`src/rtl/sift_pkg.sv`:
```
// Shared types and sizing helpers for the SIFT descriptor pipeline.
package sift_pkg;

  localparam int unsigned PATCH_SIZE_DEFAULT = 4;

  // One histogram entry per sub-patch: 8 bins, each wide enough for a full sub-patch count.
  function automatic int unsigned entry_width(input int unsigned patch);
    return ($clog2((patch / 2) * (patch / 2)) + 1) * 8;
  endfunction

  localparam int unsigned ENTRY_W = entry_width(PATCH_SIZE_DEFAULT);

  typedef enum logic [2:0] {
    ST_IDLE,
    ST_ISSUE,
    ST_WAIT,
    ST_CAPTURE,
    ST_EMIT,
    ST_DONE
  } packer_state_t;

endpackage

```
`src/rtl/descriptor_packer.sv`:
```
// Reads groups of 4 sub-patch histogram entries from the descriptor BRAM and
// streams each group as one packed descriptor word over valid/ready.
module descriptor_packer
  import sift_pkg::*;
#(
  parameter int unsigned NUMBER_DESCRIPTORS = 4000,
  parameter int unsigned NUMBER_KEYPOINTS   = 1000,
  parameter int unsigned PATCH_SIZE         = PATCH_SIZE_DEFAULT,
  parameter int unsigned BRAM_LATENCY       = 2,
  localparam int unsigned DESC_ADDR_W = $clog2(NUMBER_DESCRIPTORS),
  localparam int unsigned KEY_IDX_W   = $clog2(NUMBER_KEYPOINTS),
  localparam int unsigned LANE_W      = entry_width(PATCH_SIZE)
) (
  input  logic                     clk,
  input  logic                     rst_in,
  input  logic                     start,
  input  logic [DESC_ADDR_W:0]     desc_count,
  output logic [DESC_ADDR_W-1:0]   desc_read_addr,
  input  logic [LANE_W-1:0]        desc_read,
  output logic [4*LANE_W-1:0]      packed_data,
  output logic [KEY_IDX_W-1:0]     packed_index,
  output logic                     packed_valid,
  input  logic                     packed_ready,
  output logic                     partial_flag,
  output logic                     busy,
  output logic                     packer_done
);

  localparam int unsigned WAIT_W = (BRAM_LATENCY > 1) ? $clog2(BRAM_LATENCY + 1) : 1;

  packer_state_t state, state_next;

  logic [DESC_ADDR_W-1:0]       n_desc;
  logic [DESC_ADDR_W-1:0]       n_load;
  logic                         partial_load;
  logic                         over_range;
  logic [1:0]                   slot;
  logic [WAIT_W-1:0]            wait_cnt;
  logic [3:0][LANE_W-1:0]       asm_q;
  logic                         wait_done;
  logic                         last_word;
  logic                         handshake;
  logic [DESC_ADDR_W-1:0]       entry_addr;

  // Counts beyond the BRAM depth are clamped to the whole BRAM and flagged as partial.
  always_comb begin
    over_range   = desc_count > (DESC_ADDR_W+1)'(NUMBER_DESCRIPTORS);
    n_load       = over_range ? DESC_ADDR_W'(NUMBER_DESCRIPTORS >> 2)
                              : DESC_ADDR_W'(desc_count >> 2);
    partial_load = over_range | (|desc_count[1:0]);
  end

  assign wait_done  = wait_cnt == WAIT_W'(BRAM_LATENCY - 1);
  assign last_word  = (DESC_ADDR_W'(packed_index) + DESC_ADDR_W'(1)) == n_desc;
  assign handshake  = packed_valid & packed_ready;
  assign entry_addr = DESC_ADDR_W'({packed_index, 2'b00}) + DESC_ADDR_W'(slot);

  always_ff @(posedge clk or posedge rst_in) begin
    if (rst_in) state <= ST_IDLE;
    else        state <= state_next;
  end

  always_comb begin
    state_next = state;
    unique case (state)
      ST_IDLE:    if (start) state_next = (n_load == '0) ? ST_DONE : ST_ISSUE;
      ST_ISSUE:   state_next = ST_WAIT;
      ST_WAIT:    if (wait_done) state_next = ST_CAPTURE;
      ST_CAPTURE: state_next = (slot == 2'd3) ? ST_EMIT : ST_ISSUE;
      ST_EMIT:    if (handshake) state_next = last_word ? ST_DONE : ST_ISSUE;
      ST_DONE:    state_next = ST_IDLE;
      default:    state_next = ST_IDLE;
    endcase
  end

  always_comb begin
    busy        = state != ST_IDLE;
    packer_done = state == ST_DONE;
  end

  always_ff @(posedge clk or posedge rst_in) begin
    if (rst_in) begin
      n_desc         <= '0;
      partial_flag   <= 1'b0;
      slot           <= '0;
      wait_cnt       <= '0;
      packed_index   <= '0;
      desc_read_addr <= '0;
      asm_q          <= '0;
      packed_data    <= '0;
      packed_valid   <= 1'b0;
    end else begin
      unique case (state)
        ST_IDLE: begin
          if (start) begin
            n_desc         <= n_load;
            partial_flag   <= partial_load;
            slot           <= '0;
            desc_read_addr <= '0;
            packed_index   <= '0;
          end
        end
        ST_ISSUE: begin
          desc_read_addr <= entry_addr;
          wait_cnt       <= '0;
        end
        ST_WAIT: wait_cnt <= wait_cnt + WAIT_W'(1);
        ST_CAPTURE: begin
          asm_q[slot] <= desc_read;
          // Lane 3 is written into packed_data directly so the word is complete this edge.
          if (slot == 2'd3) begin
            packed_data  <= {desc_read, asm_q[2], asm_q[1], asm_q[0]};
            packed_valid <= 1'b1;
          end else begin
            slot <= slot + 2'd1;
          end
        end
        ST_EMIT: begin
          if (handshake) begin
            packed_valid <= 1'b0;
            slot         <= '0;
            packed_index <= packed_index + KEY_IDX_W'(1);
          end
        end
        default: ;
      endcase
    end
  end

endmodule

```
`config.mk`:
```
export PLATFORM = ihp-sg13g2
export DESIGN_NAME = descriptor_packer
export DESIGN_NICKNAME = d
export VERILOG_FILES = /design/src/rtl/sift_pkg.sv /design/src/rtl/descriptor_packer.sv
export SDC_FILE = /design/constraint.sdc
export NUM_CORES = 1
export LEC_CHECK = 0
export BUFFER_PORTS_ARGS = -buffer_cell sg13g2_buf_4
export CORE_ASPECT_RATIO = 0.6
export CORE_MARGIN = 17
export CORE_UTILIZATION = 45
export CTS_BUF_LIST = sg13g2_buf_2
export DETAILED_ROUTE_END_ITERATION = 7
export GPL_ROUTABILITY_DRIVEN = 1
export GPL_TIMING_DRIVEN = 0
export PLACE_DENSITY = 0.73
export SETUP_SLACK_MARGIN = 0.4
export SYNTH_ARGS = -nofsm -noshare
export SYNTH_HDL_FRONTEND = slang
export SYNTH_SLANG_ARGS = --single-unit
```
`constraint.sdc`:
```
create_clock -name clk -period 10.5 [get_ports clk]
set_input_delay 1.05 -clock clk [delete_from_list [all_inputs] [get_ports clk]]
set_output_delay 1.05 -clock clk [all_outputs]
set_load 0.01 [all_outputs]
```
---- Yosys cells after proc, flatten, opt, wreduce, memory -nomap -nowiden ----
Cells that the tools add are included.
storage, ports and cells
  flip-flop bits (word level) ............. 235
  input bits .............................. 41
  output and inout port bits .............. 122
  word-level logic and storage cells ...... 77
operators by class
  add/subtract/negate cells ............... 5
  magnitude comparators ................... 3
  equal/unequal tests ..................... 13
  multiplexer cells ....................... 24
  bitwise gates (word level) .............. 2
  reduce and logical (&&, ||, !) cells .... 17
operator list
  kind                                                                               number
  96-bit bitwise mux                                                                 1
  24-bit demux with 2-bit select                                                     1
  24-bit two-way mux                                                                 1
  12-bit one-hot mux with 2 select lines                                             1
  10-bit two-way mux                                                                 2
  10-bit one-hot mux with 2 select lines                                             1
  3-bit two-way mux                                                                  6
  3-bit one-hot mux with 5 select lines                                              1
  13-bit by 12-bit greater-than comparator with 1-bit output, second input constant  1
  12-bit by 2-bit adder with 12-bit output                                           1
  11-bit by 12-bit == test with 1-bit output                                         1
  12-bit zero test                                                                   1
  12-bit two-way mux                                                                 1
  10-bit by 1-bit adder with 11-bit output, second input constant                    1
  11-bit two-way mux                                                                 1
  10-bit by 1-bit adder with 10-bit output, second input constant                    1
  2-bit inequality test, second input constant                                       5
  3-bit AND reduction                                                                3
  2-bit nonzero test                                                                 4
  3-bit by 2-bit == test with 1-bit output, second input constant                    2
  3-bit == test, second input constant                                               2
  2-bit two-way mux                                                                  3
  2-bit one-hot mux with 3 select lines                                              1
  2-bit AND reduction                                                                3
  other kinds (16)                                                                   19

---- Logic depth before layout (Yosys ltp) ----
Gate-level depths: netlist of the first run.
  depth in word-level cells ............... 6
  mapped depth ............................ 9
  gate-level depth less buffers ........... 6

---- Worst setup path before layout of the first run ----
OpenSTA, ideal clock, no wires.
  kind .................................... in2reg
  from .................................... input desc_count[4]
  to ...................................... register n_desc[0]
  setup time .............................. 117 ps
  arrival time ............................ 1628 ps
  data required time ...................... 10383 ps
  slack ................................... 8754 ps
  stages on the path ...................... 5
  buffers on the path ..................... 0
  cells stage by stage .................... nor3_1 nand2_1 a21o_1 a21oi_1 a21o_1
between the ends
  longest elaborated chain between the ends .. 2
ends and longest elaborated chain
  item                                                        line                     RTL
  start: declaration                                          descriptor_packer.sv:17  input logic [DESC_ADDR_W:0] desc_count,
  13-bit by 12-bit greater-than comparator with 1-bit output  descriptor_packer.sv:47  over_range = desc_count > (DESC_ADDR_W+1)'(NUMBER_DESCRIPTORS);
  11-bit two-way mux                                          descriptor_packer.sv:48  n_load = over_range ? DESC_ADDR_W'(NUMBER_DESCRIPTORS >> 2)
  end signal: assignment                                      descriptor_packer.sv:96  n_desc <= n_load;
  end: declaration                                            descriptor_packer.sv:33  logic [DESC_ADDR_W-1:0] n_desc;
Every way passes these cells.
A chain may end at the register's enable or synchronous reset.

---- Worst setup path after layout of the first run ----
  from .................................... register state[2]
  to ...................................... output packer_done
between the ends
  longest elaborated chain between the ends .. 1
ends and longest elaborated chain
  item                      line                     RTL
  start: declaration        descriptor_packer.sv:31  packer_state_t state, state_next;
  start signal: assignment  descriptor_packer.sv:60  else state <= state_next;
  3-bit == test             descriptor_packer.sv:78  packer_done = state == ST_DONE;
  end: declaration          descriptor_packer.sv:26  output logic packer_done
Every way passes these cells.

==> results of run 1 <==
[metal layers]
layer,wire [um],part of all wire (%),GRT usage [%],up-vias
Metal5,0,0,0,-
Metal4,376,1.2,0.1169,0
Metal3,16160,50,15.76,50
Metal2,15580,49,18.65,2669
Metal1,-,-,-,2972
[cell usage in the layout (no fill, tap or decap), types with 6 or more instances in the layout]
master,netlist,layout
a21oi_1,13,13
mux2_1,170,170
o21ai_1,40,40
buf_1,23,88
nand2_1,39,39
buf_8,13,13
and2_1,6,6
nand3_1,8,8
a21o_1,8,8
nand4_1,6,6
nor3_1,13,13
buf_4,7,168
xnor2_1,6,6
inv_1,16,34
dfrbpq_1,209,209
buf_2,10,67
nor2_1,17,17
[logic make-up after synthesis]
logic type | count (synthesis) | share of synthesized area (%)
DFF | 209 | 64.16
muxes | 170 | 19.33
xor gates and xnor gates | 10 | 0.9096
and+or+nand+nor | 117 | 6.538
buffers and inverters | 71 | 5.048
AOI/OAI and AO/OA | 66 | 4.013
[critical path, stage by stage, from the launching register on]
cell,delay [ns]
dfrbpq_1,0.18
buf_1,0.11
buf_1,0.12
buf_1,0.18
and3_1,0.16
buf_4,0.10
[stage by stage]
step	instance area, um2	power, W	hold WS [ns]
after floorplan	15960	0.002060	0.2788
after global placement	18290	0.002399	0.2864
after detailed placement	18770	0.002414	0.2902
after CTS	19410	0.002709	0.2940
after global routing	19410	0.002818	0.3037
final	19410	0.002691	0.2965
[registers in the layout (all words and copies together) (netlist names)]
name	count
state	3
packed_index	10
n_desc	10
wait_cnt	2
desc_read_addr	12
partial_flag	1
packed_valid	1
slot	2
packed_data	96
asm_q	72
[power breakdown]
part	internal (W)	switching, W	total, W
logic	0.000443	0.000280	0.000724
clock network	0.000113	0.000192	0.000306
registers	0.00154	0.000124	0.00166
total	0.00209	0.000596	0.00269
[worst max path at each step]
stage / endpoint / slack [ns] / cells after the start
final: packer_done / 8.19 / 5
after CTS: packer_done / 8.16 / 5
after detailed placement: asm_q[8] / 8.22 / 6
after floorplan: asm_q[0] / 5.70 / 1
after global placement: packed_data[45] / 4.25 / 2
after global routing: packer_done / 8.03 / 5
[final cells by class]
| class | instances | area share, % |
|---|---|---|
| Buffer | 54 | 3.664 |
| Timing Repair Buffer | 226 | 14.47 |
| Sequential cell | 209 | 52.75 |
| Inverter | 17 | 0.4861 |
| Clock inverter | 22 | 0.6543 |
| Clock buffer | 57 | 2.664 |
| Multi-Input combinational cell | 363 | 25.31 |
==> impl_metrics.json, run 1 <==
{
  "io_pins": 163,
  "clk_latency_ns": 0.45,
  "antenna_found_initial": 0,
  "cts_hold_buf": 0,
  "tns_ns": 0,
  "synth_common_cells": "209 x dfrbpq_1, 170 x mux2_1, 40 x o21ai_1",
  "nWellTaps": 0,
  "crit_required_ns": 9.45,
  "num_rows": 38,
  "min_from": "asm_q[48]",
  "dr.pass1.iters": 4,
  "drc": 0,
  "cts.sinks": 209,
  "cts-root-buf": "buf_2",
  "worstSetupStartpoint": "state[2]",
  "multi_input_area_um2": 4913,
  "synth_top_area_share_pct": 64.16,
  "area_delta_synth_final_pct": 21.64,
  "worst_slack_ns": 8.188,
  "crit_type": "reg -> out",
  "ys_top_cells_by_area": "dfrbpq_1 64%, mux2_1 19%, o21ai_1 2.3%",
  "drt-total-wl_um": 32110,
  "slew_headroom_pct": 85.59,
  "arrival_ns": 1.26,
  "globalplace.congestion": 0.5233,
  "clkTransAtPathRegs_ns": 0.06,
  "cts_setup_buffers": 0,
  "end_kind": "primary output",
  "clock.fmax_mhz": 432.5,
  "drt_iter0_drc": 274,
  "dp.cells": 869,
  "via_per_inst": 6.003,
  "dieArea_um2": 49840,
  "cts_tree": "built",
  "timing.max_cap.violations": 0,
  "yosys_warnings": 1,
  "initial_utilization_pct": 45.83,
  "start_kind": "register",
  "h-tree-depth": 3,
  "whs_path_depth": 1,
  "worstMarginPinSlew_ns": 0.3613,
  "dieHeight_um": 179.9,
  "seq_area_um2": 10240,
  "ys.flop_type": "dfrbpq_1",
  "post-route-period-util_pct": 22.02,
  "core_area_um2": 34820,
  "netlist_instances": 643,
  "worst-path-max-fanout": 8,
  "r2r-start": "state[0]",
  "grt-ovfl-total": 0,
  "hold_violations": 0,
  "rsz0062_at_grt": "no",
  "clk_path_buf_depth": 3,
  "cts_buffers": 55,
  "cts_resized": 0,
  "syn_area_um2": 15960,
  "hold_class": "reg -> reg",
  "synth-seq-area-share_pct": 64.16,
  "hold_end": "packed_data[48]",
  "cellPowerDensity_nw_per_um2": 138.7,
  "reg2reg_depth": 10,
  "dp_hpwl_um": 25010,
  "fin_nets": 967,
  "syn-num-nets": 684,
  "synth_area_leader_cell": "dfrbpq_1",
  "setup_viol": 0,
  "synth-seq-cells": 209,
  "grt_pass1_vias": 6484,
  "grt_start_max_net_pins": 9,
  "yosysUniqueCellTypes": 33,
  "finalMaxSlewViolations": 0,
  "track_usage_pct": 8.558,
  "synth.most_common_cell": "dfrbpq_1",
  "numPortBuffers": 161,
  "reg2reg_to": "packed_data[77]",
  "post_drt_wl_per_cell_um": 33.87,
  "ir_drop_v": 0.001517,
  "pre_cts_slack_ns": 8.216,
  "grt_pass1_wl_um": 48410,
  "power.leakage_nw": 1110,
  "antenna_cells": 0,
  "drtAntennaViolNets": 0,
  "fillers": 1778,
  "period_needed_ns": 2.312,
  "status": "completed",
  "die_x_um": 277.1,
  "ff2ff_setup_slack_ns": 8.40,
  "fin_cells": 948,
  "worst_clock_skew_ns": 0.05485,
  "final_util_pct": 55.75,
  "vias": 5691,
  "drive_above_1_share_pct": 27.32,
  "fanout_violations": 0,
  "syn_avg_cell_area_um2": 24.82
}
No activity file was read; power rests on OpenSTA's default activity.
==> run 2: changes to the inputs <==
--- a/config.mk
+++ b/config.mk
@@ -13,7 +13,7 @@
 export DETAILED_ROUTE_END_ITERATION = 7
 export GPL_ROUTABILITY_DRIVEN = 1
 export GPL_TIMING_DRIVEN = 0
-export PLACE_DENSITY = 0.73
+export PLACE_DENSITY = 0.76
 export SETUP_SLACK_MARGIN = 0.4
 export SYNTH_ARGS = -nofsm -noshare
 export SYNTH_HDL_FRONTEND = slang
==> constraint.sdc (replaced) <==
create_clock -name clk -period 1.9 [get_ports clk]
set_input_delay 0.19 -clock clk [delete_from_list [all_inputs] [get_ports clk]]
set_output_delay 0.19 -clock clk [all_outputs]
set_load 0.01 [all_outputs]
==> run 2 against run 1 <==
Non-clock buffer count is 46 higher. Count of clock-buffer cells in the layout stayed put. Sequential share of layout area is 2.1 points lower. Register-to-register slack worse by 7.9 ns. First-iteration DRC count is 31% higher. Total power grew to 5.6 times the previous value. Core utilization is 2.3 points higher. Global-route usage is 0.31 points higher. Critical endpoint is now packed_data[28]. Largest cell class unchanged.
==> impl_metrics.json, run 2 (synthesis results as in run 1) <==
{
  "worstMarginPinSlew_ns": 0.2492,
  "dieHeight_um": 179.9,
  "finalMaxSlewViolations": 0,
  "dp_hpwl_um": 25140,
  "rsz0062_at_grt": "yes",
  "cts.sinks": 209,
  "globalplace.congestion": 0.5144,
  "vias": 5991,
  "hold_class": "in -> reg",
  "end_kind": "register",
  "die_x_um": 277.1,
  "power.leakage_nw": 1083,
  "fin_nets": 1012,
  "worst-path-max-fanout": 8,
  "clk_latency_ns": 0.42,
  "final_util_pct": 58.09,
  "clk_path_buf_depth": 3,
  "dp.cells": 869,
  "cellPowerDensity_nw_per_um2": 744.0,
  "drt-total-wl_um": 33520,
  "layout_common_cells": "208 x dfrbpq_1, 178 x buf_4, 170 x mux2_1",
  "fin_cells": 989,
  "arrival_ns": 1.74,
  "io_pins": 163,
  "clkTransAtPathRegs_ns": 0.06,
  "drive_above_1_share_pct": 29.22,
  "num_rows": 38,
  "ir_drop_v": 0.01224,
  "worst_clock_skew_ns": 0.03244,
  "nWellTaps": 0,
  "track_usage_pct": 8.873,
  "p_switching_w": 0.003346,
  "setup_viol": 0,
  "via_per_inst": 6.058,
  "drc": 0,
  "grt_start_max_net_pins": 9,
  "antenna_found_initial": 0,
  "post-route-period-util_pct": 75.68,
  "antenna_cells": 0,
  "largestRegisters": "packed_data: 96 flops, asm_q: 72 flops, desc_read_addr: 12 flops",
  "cts_buffers": 54,
  "area_delta_synth_final_pct": 26.74,
  "fanout_violations": 0,
  "largest_register": "packed_data",
  "drtAntennaViolNets": 0,
  "pre_cts_slack_ns": -0.2020,
  "seqPwrFrac_pct": 61.1,
  "worst_slack_ns": 0.4620,
  "cts-root-buf": "buf_2",
  "p_int_w": 0.01170,
  "drt_iter0_drc": 360,
  "grt_pass1_wl_um": 49950,
  "initial_utilization_pct": 45.83,
  "dr.pass1.iters": 4,
  "final_common_cell": "dfrbpq_1",
  "slew_headroom_pct": 90.06,
  "ff2ff_setup_slack_ns": 0.46,
  "start_kind": "register",
  "grt-ovfl-total": 0,
  "period_needed_ns": 1.438,
  "largest_register_ffs": 96,
  "timing.max_cap.violations": 0,
  "h-tree-depth": 3,
  "clock.fmax_mhz": 695.4,
  "status": "completed",
  "core_area_um2": 34820,
  "hold_violations": 0,
  "numPortBuffers": 161,
  "p_clk_share_pct": 11.2,
  "crit_required_ns": 2.20,
  "switching_share_pct": 22.24,
  "combPwrFrac_pct": 27.7,
  "crit_type": "reg -> reg",
  "cts_tree": "built",
  "grt_pass1_vias": 6554,
  "dieArea_um2": 49840,
  "post_drt_wl_per_cell_um": 33.89,
  "finalHoldWorstSlack_ns": 0.07300
}
## run 2: power groups by stage
stage	Sequential, W	Clock (W)	Combinational (W)
CTS	0.00920	0.00170	0.00413
floorplan	0.00924	0	0.00207
global placement	0.00927	0	0.00385
global route	0.00933	0.00190	0.00447
detailed placement	0.00928	0	0.00405
finish	0.00919	0.00169	0.00417
## run 2: final timing paths
check / from / depth (start not counted) / end
hold reg to reg: asm_q[51] / 1 / packed_data[51]
setup / recovery: state[1] / 10 / packed_data[28]
max in group asynchronous: rst_in / 6 / asm_q[12]
setup reg to reg: state[1] / 10 / packed_data[28]
hold / removal: packed_ready / 3 / packed_valid
min in group asynchronous: rst_in / 4 / packed_index[8]
## run 2: critical path, stage by stage (launching register included)
cell,delay (ns)
dfrbpq_1,0.20
buf_8,0.09
inv_2,0.06
nor2_2,0.09
nand2_2,0.10
nor2_1,0.09
buf_4,0.12
buf_1,0.09
buf_4,0.11
buf_2,0.18
mux2_1,0.19
## run 2: layout make-up
type	instances	area, um2
Buffer	54	738.5
Clock buffer	57	517.1
Clock inverter	17	101.6
Multi-Input combinational cell	363	4932
Inverter	17	99.79
Fill cell	1688	14590
Sequential cell	209	10240
Timing Repair Buffer	272	3596
## run 2: what timing repair did
| item | in CTS | in global routing |
|---|---|---|
| resized for setup | 25 | 21 |
| endpoints found under the setup margin | 137 | 120 |
| pin swaps | 0 | 3 |
| hold buffers | 36 | 0 |
| setup buffers | 0 | 10 |
| hold endpoints to repair | 107 | 0 |
## run 2: per-layer routing
| metal | GRT usage [%] | part of all wire [%] | routed length, um |
|---|---|---|---|
| Metal5 | 0 | 0 | 0 |
| Metal2 | 20.56 | 50 | 16650 |
| Metal4 | 0.08091 | 2.8 | 923 |
| Metal3 | 15.44 | 48 | 15940 |
## run 2: stage by stage
step	area, um2	power [W]	TNS, ns
floorplan	15960	0.01131	0
finish	20230	0.01505	0
detailed placement	18770	0.01333	-3.066
global placement	18300	0.01313	0
CTS	20070	0.01503	0
global route	20230	0.01570	0
